File: config.mk
export PLATFORM = ihp-sg13g2
export DESIGN_NAME = wbgpio_irq
export DESIGN_NICKNAME = d
export VERILOG_FILES = /design/src/rtl/wbgpio_pkg.sv /design/src/rtl/wbgpio_infilter.sv /design/src/rtl/wbgpio_irq.sv
export SDC_FILE = /design/constraint.sdc
export NUM_CORES = 1
export LEC_CHECK = 0
export ABC_AREA = 1
export BUFFER_PORTS_ARGS = -buffer_cell sg13g2_buf_2
export CELL_PAD_IN_SITES_DETAIL_PLACEMENT = 1
export CELL_PAD_IN_SITES_GLOBAL_PLACEMENT = 1
export CORE_UTILIZATION = 41
export DETAILED_ROUTE_END_ITERATION = 6
export MAX_ROUTING_LAYER = Metal4
export PLACE_DENSITY = 0.83
export SLEW_MARGIN = 25
export SYNTH_ARGS = -nofsm -noshare
export SYNTH_HDL_FRONTEND = slang
export SYNTH_SLANG_ARGS = --single-unit
File: constraint.sdc
create_clock -name i_clk -period 1.05 [get_ports i_clk]
set_clock_uncertainty 0.05 [all_clocks]
set_input_delay 0.21 -clock i_clk [delete_from_list [all_inputs] [get_ports i_clk]]
set_output_delay 0.21 -clock i_clk [all_outputs]
set_load 0.03 [all_outputs]
File: src/rtl/wbgpio_pkg.sv
// Shared constants for the Wishbone GPIO/interrupt block: register map and field width.
package wbgpio_pkg;
  localparam int FW = 16;

  localparam logic [1:0] ADDR_IN   = 2'd0;
  localparam logic [1:0] ADDR_OUT  = 2'd1;
  localparam logic [1:0] ADDR_IE   = 2'd2;
  localparam logic [1:0] ADDR_PEND = 2'd3;

  // Mask with the low n bits set; n ranges 1..FW.
  function automatic logic [FW-1:0] low_mask(input int n);
    low_mask = FW'((32'd1 << n) - 32'd1);
  endfunction
endpackage

File: src/rtl/wbgpio_infilter.sv
// Input conditioning: two-flop synchroniser, then an optional tick-sampled debounce.
// Latency 2 cycles without the filter; with it, two agreeing tick samples are needed.
module wbgpio_infilter #(
  parameter int NIN  = 16,
  parameter int DBLW = 0
) (
  input  logic           i_clk,
  input  logic           i_reset_n,
  input  logic           i_tick,
  input  logic [NIN-1:0] i_raw,
  output logic [NIN-1:0] o_filtered
);
  logic [NIN-1:0] r_meta;
  logic [NIN-1:0] r_sync;

  always_ff @(posedge i_clk or negedge i_reset_n) begin
    if (!i_reset_n) begin
      r_meta <= '0;
      r_sync <= '0;
    end else begin
      r_meta <= i_raw;
      r_sync <= r_meta;
    end
  end

  generate
    if (DBLW == 0) begin : g_nofilt
      logic w_unused_tick;
      assign w_unused_tick = i_tick;
      assign o_filtered    = r_sync;
    end else begin : g_debounce
      logic [NIN-1:0] r_samp;
      logic [NIN-1:0] r_filt;
      logic [NIN-1:0] w_agree;

      // A pin follows the input only once two consecutive tick samples match.
      assign w_agree = ~(r_sync ^ r_samp);

      always_ff @(posedge i_clk or negedge i_reset_n) begin
        if (!i_reset_n) begin
          r_samp <= '0;
          r_filt <= '0;
        end else if (i_tick) begin
          r_samp <= r_sync;
          r_filt <= (r_sync & w_agree) | (r_filt & ~w_agree);
        end
      end

      assign o_filtered = r_filt;
    end
  endgenerate
endmodule

File: src/rtl/wbgpio_irq.sv
// Four-register pipelined Wishbone GPIO with edge interrupts; never stalls.
// Ack and read data one cycle after each request; o_int one cycle after pending changes.
module wbgpio_irq
  import wbgpio_pkg::*;
#(
  parameter int          NIN     = 16,
  parameter int          NOUT    = 16,
  parameter logic [FW-1:0] DEFAULT = 16'h0000,
  parameter int          DBLW    = 0
) (
  input  logic            i_clk,
  input  logic            i_reset_n,
  input  logic            i_wb_cyc,
  input  logic            i_wb_stb,
  input  logic            i_wb_we,
  input  logic [1:0]      i_wb_addr,
  input  logic [31:0]     i_wb_data,
  output logic            o_wb_stall,
  output logic            o_wb_ack,
  output logic [31:0]     o_wb_data,
  input  logic [NIN-1:0]  i_gpio,
  output logic [NOUT-1:0] o_gpio,
  output logic            o_int
);
  localparam logic [FW-1:0] IN_MASK  = low_mask(NIN);
  localparam logic [FW-1:0] OUT_MASK = low_mask(NOUT);

  logic            w_tick;
  logic [NIN-1:0]  w_filt;
  logic [FW-1:0]   w_in;
  logic            w_req;
  logic            w_wr;
  logic [FW-1:0]   w_omask;
  logic [FW-1:0]   w_rise;
  logic [FW-1:0]   w_fall;
  logic [FW-1:0]   w_set;
  logic [FW-1:0]   w_clr;
  logic [31:0]     w_rdata;

  logic [FW-1:0]   r_out;
  logic [31:0]     r_ie;
  logic [FW-1:0]   r_pend;
  logic [FW-1:0]   r_prev;

  generate
    if (DBLW == 0) begin : g_notick
      assign w_tick = 1'b1;
    end else begin : g_presc
      logic [DBLW-1:0] r_presc;
      always_ff @(posedge i_clk or negedge i_reset_n) begin
        if (!i_reset_n) r_presc <= '0;
        else            r_presc <= r_presc + DBLW'(1);
      end
      assign w_tick = &r_presc;
    end
  endgenerate

  wbgpio_infilter #(.NIN(NIN), .DBLW(DBLW)) u_infilter (
    .i_clk      (i_clk),
    .i_reset_n  (i_reset_n),
    .i_tick     (w_tick),
    .i_raw      (i_gpio),
    .o_filtered (w_filt)
  );

  always_comb begin
    w_in            = '0;
    w_in[NIN-1:0]   = w_filt;
  end

  assign w_req   = i_wb_stb & i_wb_cyc;
  assign w_wr    = w_req & i_wb_we;
  assign w_omask = i_wb_data[31:16] & OUT_MASK;

  assign w_rise = w_in & ~r_prev;
  assign w_fall = ~w_in & r_prev;
  assign w_set  = (w_rise & r_ie[15:0]) | (w_fall & r_ie[31:16]);
  assign w_clr  = (w_wr && i_wb_addr == ADDR_PEND) ? i_wb_data[15:0] : '0;

  always_comb begin
    w_rdata = '0;
    case (i_wb_addr)
      ADDR_IN:  w_rdata = {16'h0, w_in};
      ADDR_OUT: w_rdata = {16'h0, r_out};
      ADDR_IE:  w_rdata = r_ie;
      default:  w_rdata = {16'h0, r_pend};
    endcase
  end

  always_ff @(posedge i_clk or negedge i_reset_n) begin
    if (!i_reset_n) begin
      r_out     <= DEFAULT & OUT_MASK;
      r_ie      <= '0;
      r_pend    <= '0;
      r_prev    <= '0;
      o_wb_ack  <= 1'b0;
      o_wb_data <= '0;
      o_int     <= 1'b0;
    end else begin
      o_wb_ack <= w_req;
      r_prev   <= w_in;
      // Set is applied after clear so a same-cycle edge is never lost.
      r_pend   <= w_set | (r_pend & ~w_clr);
      o_int    <= |r_pend;
      if (w_req) o_wb_data <= w_rdata;
      if (w_wr && i_wb_addr == ADDR_OUT) r_out <= (r_out & ~w_omask) | (i_wb_data[15:0] & w_omask);
      if (w_wr && i_wb_addr == ADDR_IE)  r_ie  <= i_wb_data & {IN_MASK, IN_MASK};
    end
  end

  assign o_wb_stall = 1'b0;
  assign o_gpio     = r_out[NOUT-1:0];
endmodule

Yosys cells after proc, flatten, opt, wreduce, memory -nomap -nowiden
Cells that the tools add are included.
- bits in registers: 146
- input bits: 55
- output and inout port bits: 51
- word-level logic and storage cells: 35
- equal/unequal tests: 3
- muxes and demuxes: 2
- bitwise operators: 16
- reductions and logical operators: 5
- operator list (cell ; count):
    AND 16 bit ; 7
    one-hot mux 32 bit (3 select lines) ; 1
    NOT 16 bit ; 4
    bitwise OR 16 bit ; 3
    two-way mux 16 bit ; 1
    OR reduction 16 bit ; 1
    == test 2 bit, second input constant ; 2
    logical AND 1 bit ; 3
    AND 1 bit ; 2
    == test 2 x 1 -> 1 bit, second input constant ; 1
    logical NOT 2 bit ; 1

Logic depth before layout (Yosys ltp)
Gate-level depths: netlist (run 1).
- depth in word-level cells: 7
- gate-level depth with buffers: 9
- gate-level depth less buffers: 6

Hierarchy
A second synthesis (run 1) with hierarchy kept.
- cell total of the unflattened synthesis: 619
- area total of the unflattened synthesis: 11601.3 um^2
- modules (own cells, without submodules) (module ; times used ; cells an instance ; area each (um^2) ; sequential area each (um^2)):
    wbgpio_irq ; 1 ; 587 ; 10033.6 ; 5584.7
    wbgpio_infilter ; 1 ; 32 ; 1567.6 ; 1567.6

Worst setup path after synthesis (run 1)
Ideal clock, no wire load.
- path type: input-to-reg
- start: input i_wb_addr[1]
- end: register r_out[10] (netlist: o_gpio[10])
- data arrival time: 0.857 ns
- data required time: 0.880 ns
- setup slack: 0.023 ns
- cell stages on the path: 9
- path buffers: 3
- cell sequence: buf_16 inv_8 buf_16 nand2_2 nor3_2 buf_8 nand2_2 nand2_1 nand2_1
- word-level cells in the longest chain between the ends: 2
- RTL lines (what ; RTL line ; text):
    start: declaration ; wbgpio_irq.sv:16 ; input logic [1:0] i_wb_addr,
    == test 2 x 1 -> 1 bit ; wbgpio_irq.sv:106 ; if (w_wr && i_wb_addr == ADDR_OUT) r_out <= (r_out & ~w_omask) | (i_wb_data[15:0] & w_omask);
    logical AND 1 bit ; wbgpio_irq.sv:106 ;
    end signal: assignment ; wbgpio_irq.sv:92 ; r_out <= DEFAULT & OUT_MASK;
    end signal: assignment ; wbgpio_irq.sv:106 ;
    end: declaration ; wbgpio_irq.sv:40 ; logic [FW-1:0] r_out;
Every way passes these cells.
A chain may end at the register's enable or synchronous reset.

Worst setup path after layout (run 1)
- start: register r_out[2] (netlist: o_gpio[2])
- end: output o_gpio[2]
- RTL lines (what ; RTL line ; text):
    end: declaration ; wbgpio_irq.sv:22 ; output logic [NOUT-1:0] o_gpio,
No word-level cell between the ends.

==> results.cfg, run 1 <==
[clock_network]
cts_tree = built
htree_levels = 5
clockRootBuffer = buf_8
cts_setup_buffers = 0
cts.sinks = 146
cts_buffers = 49
insertion_delay_ns = 0.38
path_clk_slew_ns = 0.03
clock_path_buffers = 3

[yosys]
synth-simple-area-share = 0.2310
syn_inst = 620
synth_seq_area_share = 0.6297
synth.distinct_cells = 24
ys_ff_latch = 146
synth_nets = 675
avgSynthCellArea_um2 = 18.32
yosysWarnings = 1
synth_comb_area_leader = simple AND/OR/NAND/NOR gates
synth_area_mm2 = 0.01136
synth-xor-area-share = 0
synth_mux_area_frac = 0
synth_compound_area_frac = 0.07636

[critical_path]
critical_path_class = flip-flop to primary output
max_stage_delay_ns = 0.23
worstPathRequired_ns = 0.79
worstSetupEndpointType = primary output
cp_cell_sequence = buf_2
path_delay_family = flip-flops
cpMaxStageDelayCell = dfrbpq_1
r2r-start = r_pend[4]
rr_worst_depth = 4
path_max_fanout = 3
cp-start-kind = flip-flop
r2r-end = o_int
r2r_slack_ns = 0.28
worstPathBufferInverterCount = 1
cp.arrival_ns = 0.74

[detailed_routing]
ant_nets = 0
wirelength_mm = 28.35
drt_first_pass_iters = 4
vias = 5449
drc_errors = 0
viasPerCell = 6.095
wire_per_inst_um = 31.71
drt_iter0_drc = 267

[floorplan]
initial_utilization = 0.4208
fp.coreArea_mm2 = 0.02699
die_area_mm2 = 0.04058
ioPinCount = 106
die_x_um = 201.4
rows = 43
taps = 0
die_y_um = 201.4

[power_and_ir_drop]
p_leak_uw = 0.7705
power_density_mw_per_mm2 = 1080
peakVddDrop_mv = 36.79

[final_layout]
fin_nets = 937
area_growth_pct = 34.65
finalInstanceArea_mm2 = 0.01529
diodes = 0
drive_above_1_share = 0.2685

[timing]
slew_headroom = 0.8991
whs_ns = 0.1150
setup_viol = 0
fin_crit_sh = 0.9533
drv_fanout = 1
slew_viol_final = 0
min_period_ns = 1.001
fmax_ghz = 0.9990
hold_viol_final = 0
rsz0062_at_grt = false
tightest_slew_ns = 0.2530

[global_routing]
grt_pass1_wl_mm = 43.63
antenna_found_initial = 0
grt_max_degree = 17
first_global_vias = 5857
grt_usage = 0.1327
overflow = 0

[placed_design]
io_buffers = 104
post-dp-hpwl_mm = 19.41
place_area_mm2 = 0.01292
place_congestion = 0.6527

[outcome]
status = finished, violations left
violations = max-fanout violations

[job]
max_cap_viol_count = 0

[min_path]
hp-class = input pin to asynchronous set/reset pin
-- metrics by stage --
step                cells  TNS [ns]  worst slack, ns  total power, µW  utilization
floorplan             620         0          0.02293             9076            -
global placement      782    -1.387         -0.05298             9714       0.4784
detailed placement    783    -7.246          -0.1792             9797       0.4787
CTS                   894         0         0.001678            16500       0.5663
global route          894         0        0.0002767            17020       0.5665
finish                894         0          0.04902            16520       0.5665
-- worst reg2reg max path: cells and delay by family (launching register included) --
| kind | cells | stage delay (ns) |
|---|---|---|
| AND/OR/NAND/NOR | 4 | 0.38 |
| flip-flops | 1 | 0.21 |
-- cell type report --
class | count | area [µm²]
fillers | 1719 | 11700
flip-flops and latches | 146 | 7154
multi-input cells | 410 | 3491
repair buffers | 237 | 2845
clock buffers | 49 | 1504
inverters | 37 | 215.9
clock inverters | 14 | 76.20
tie cells | 1 | 7.258
-- registers in the layout, indices dropped and copies added (netlist names) --
name                   count
o_wb_data                 32
r_ie                      32
o_gpio                    16
r_pend                    16
r_prev                    16
u_infilter.o_filtered     16
u_infilter.r_meta         16
o_int                      1
o_wb_ack                   1
-- power by group --
group	internal [µW]	switching [µW]
clock network	4560	2060
logic	638	904
registers	8100	273
-- worst max-delay path by stage --
stage	to	from	depth (start not counted)
after global routing	o_wb_data[25]	o_wb_data[25]	1
after CTS	o_gpio[13]	o_gpio[13]	1
after floorplan	o_gpio[10]	i_wb_addr[1]	9
after global placement	o_gpio[5]	i_wb_cyc	9
after detailed placement	r_ie[28]	i_wb_cyc	9
final	o_gpio[2]	o_gpio[2]	1
-- placed cells by master (no fill, tap or decap), types with 6 or more instances in the layout --
cell             n
dlygate4sd3_1   48
o21ai_1         48
nand2b_1        20
buf_16          16
a21oi_2          6
nand2_1        141
buf_8           55
a21oi_1         38
buf_4           17
nor2b_1         19
nor2_2          11
buf_1           36
nand2_2         16
buf_2          114
inv_1           49
dfrbpq_1       145
nor2_1          39
nand3_1         63
-- cells by family (layout without fill, tap and decap cells) --
group / after synthesis / in the layout
flip-flops: 146 / 146
AND/OR/NAND/NOR: 318 / 318
AO/OA/AOI/OAI: 92 / 92
other: 1 / 1
buffers and inverters: 63 / 337
-- cells in the mapped netlist --
master	instances	area share
nor3_1	4	0.0032
buf_1	8	0.0051
nand2_1	141	0.090
inv_8	1	0.0016
a21oi_1	38	0.030
nor4_1	1	0.00096
buf_16	3	0.012
inv_1	35	0.017
and2_1	2	0.0016
nor2_1	39	0.025
a21oi_2	6	0.0077
nand3_1	63	0.050
buf_8	10	0.021
tielo	1	0.00064
nor2b_1	19	0.015
nor2_2	11	0.011
buf_2	2	0.0016
nand2_2	16	0.015
nand2b_1	20	0.016
nor3_2	2	0.0029
o21ai_1	48	0.038
inv_2	1	0.00064
dfrbpq_1	146	0.63
buf_4	3	0.0038
-- what timing repair did --
action                                 in CTS  in global routing
hold buffers                               48                  0
resized for setup                           0                  2
setup endpoints to repair                   0                  1
endpoints found under the hold margin      63                  0
-- routing by layer --
metal   routed length [µm]  part of all wire  vias up  global-route usage
Metal1                   -                 -     2679                   -
Metal2               15620              0.55     2604              0.2509
Metal3               11450              0.40      166              0.1402
Metal4                1281             0.045        0            0.004964
Metal5                   0                 0        -                   -
No activity file was read; power rests on OpenSTA's default activity.
==> inputs of run 2 (changes only) <==
--- a/config.mk
+++ b/config.mk
@@ -5,15 +5,15 @@
 export SDC_FILE = /design/constraint.sdc
 export NUM_CORES = 1
 export LEC_CHECK = 0
-export ABC_AREA = 1
 export BUFFER_PORTS_ARGS = -buffer_cell sg13g2_buf_2
 export CELL_PAD_IN_SITES_DETAIL_PLACEMENT = 1
 export CELL_PAD_IN_SITES_GLOBAL_PLACEMENT = 1
-export CORE_UTILIZATION = 41
+export CORE_UTILIZATION = 43
 export DETAILED_ROUTE_END_ITERATION = 6
 export MAX_ROUTING_LAYER = Metal4
 export PLACE_DENSITY = 0.83
 export SLEW_MARGIN = 25
 export SYNTH_ARGS = -nofsm -noshare
 export SYNTH_HDL_FRONTEND = slang
+export SYNTH_HIERARCHICAL = 1
 export SYNTH_SLANG_ARGS = --single-unit
==> run 2 against run 1 <==
Effect of this change:
- critical endpoint is now o_gpio[9]
- critical path type unchanged
- cell count fell by 24%
- clock power barely moved
- first-iteration DRC count decreased by 31%
- largest cell class unchanged
- the run still ends with max-fanout violations unresolved
==> results.cfg, run 2 <==
[min_path]
hp-class = input pin to flip-flop

[detailed_routing]
ant_nets = 0
viasPerCell = 6.258
vias = 4224
drc_errors = 0
wire_per_inst_um = 35.29
drt_iter0_drc = 183
wirelength_mm = 23.82
drt_first_pass_iters = 4

[timing]
setup_viol = 0
drv_fanout = 1
min_period_ns = 0.9857
hold_viol_final = 0
fmax_ghz = 1.015
setup_ws_ns = 0.06434
slew_viol_final = 0
rsz0062_at_grt = false
slew_headroom = 0.8846
tightest_slew_ns = 0.2893
fin_crit_sh = 0.9387

[job]
max_cap_viol_count = 0

[floorplan]
fp.coreArea_mm2 = 0.02470
die_area_mm2 = 0.03790
die_x_um = 194.7
rows = 41
die_y_um = 194.7
initial_utilization = 0.4439
taps = 0
ioPinCount = 106

[placed_design]
dp.cells = 565
post-dp-hpwl_mm = 16.41
place_area_mm2 = 0.01241
io_buffers = 104
preCtsSetupSlack_ns = -0.1672
place_congestion = 0.6695

[final_layout]
fin_util = 0.5981
diodes = 0
area_growth_pct = 34.76
final_cells = 675
fillCellCount = 1376
layout.cells.most_common = dfrbpq_1
finalInstanceArea_mm2 = 0.01477
drive_above_1_share = 0.3170
final_cell_mix = dfrbpq_1, buf_2, mux2_1
reg_top3 = o_wb_data: 32 flops, r_ie: 32 flops
fin_nets = 718

[global_routing]
overflow = 0
grt_use_metal2 = 0.2203
antenna_found_initial = 0
grt_max_degree = 17
metal4_usage = 0.0005793
first_global_vias = 4693
busiest_layer = Metal2
use_metal3 = 0.1275
grt_usage = 0.1171
grt_pass1_wl_mm = 36.42

[yosys]
syn_inst = 420
yosysWarnings = 4
synth_nets = 475
avgSynthCellArea_um2 = 26.10
synth_area_mm2 = 0.01096

[critical_path]
cp_cell_sequence = buf_2
worstPathRequired_ns = 0.79
cp.arrival_ns = 0.73
path_max_fanout = 3
critical_path_class = flip-flop to primary output
path_delay_family = flip-flops
cp-start-kind = flip-flop
worstSetupEndpointType = primary output
max_stage_delay_ns = 0.22
cpMaxStageDelayCell = dfrbpq_1
worstPathBufferInverterCount = 1

[power_and_ir_drop]
comb_power_share = 0.101
internal_power_uw = 13840
peakVddDrop_mv = 21.29
p_total_uw = 17150
p_leak_uw = 0.6992
switching_share = 0.1930
p_clk_frac = 0.385
power_density_mw_per_mm2 = 1161
seq_power_share = 0.513
switchingPower_uw = 3309

[clock_network]
cts_setup_buffers = 0
clock_path_buffers = 3
insertion_delay_ns = 0.37
cts_tree = built
clockRootBuffer = buf_8
path_clk_slew_ns = 0.02
cts_buffers = 49
cts.sinks = 146
htree_levels = 5

[outcome]
status = finished, violations left
violations = max-fanout violations
==> run 2: stage by stage <==
step                TNS (ns)  hold WS (ns)
global route               0      0.002599
detailed placement    -8.409        0.1348
floorplan                  0        0.1336
finish                     0       0.01631
CTS                        0     0.0004619
global placement      -7.017        0.1336
==> run 2: power by group through the flow <==
stage / clock, µW / sequential (µW) / combinational (µW)
after floorplan: 0 / 9010 / 652
after detailed placement: 0 / 8850 / 1590
after global routing: 6940 / 8880 / 1860
after global placement: 0 / 8810 / 1550
after CTS: 6630 / 8800 / 1720
final: 6610 / 8800 / 1730
==> run 2: worst register-to-register path: stages (launching register included) <==
cell      delay [ns]
dfrbpq_1        0.20
nor4_1          0.29
nand4_1         0.20
==> run 2: path summary, 6_finish.rpt <==
check	startpoint	to	slack, ns	cells after the start
worst max-delay path	o_gpio[9]	o_gpio[9]	0.06	1
worst min-delay path	i_wb_data[0]	o_gpio[0]	0.02	2
worst max register to register	r_pend[10]	o_int	0.16	2
worst min register to register	u_infilter/r_meta[9]	u_infilter/o_filtered[9]	0.14	0
max in group asynchronous	i_reset_n	r_pend[13]	0.46	3
min in group asynchronous	i_reset_n	u_infilter/r_meta[8]	0.08	1
==> run 2: what timing repair did <==
action,in CTS,in global routing
hold endpoints to repair,53,3
gates resized for setup,0,4
setup endpoints to repair,0,2
hold buffers,45,2
==> run 2: routing by layer <==
| layer | vias to the layer above | wire (µm) |
|---|---|---|
| Metal4 | 0 | 427 |
| Metal5 | - | 0 |
| Metal2 | 2032 | 13420 |
| Metal1 | 2124 | - |
| Metal3 | 68 | 9972 |
==> run 2: layout make-up <==
class | instances | area (µm²) | share of cell area
inverters | 34 | 214.1 | 0.01449
tie cells | 1 | 7.258 | 0.0004913
clock buffers | 49 | 1504 | 0.1018
multi-input cells | 217 | 3192 | 0.2160
clock inverters | 14 | 76.20 | 0.005158
flip-flops and latches | 146 | 7156 | 0.4844
repair buffers | 214 | 2624 | 0.1776
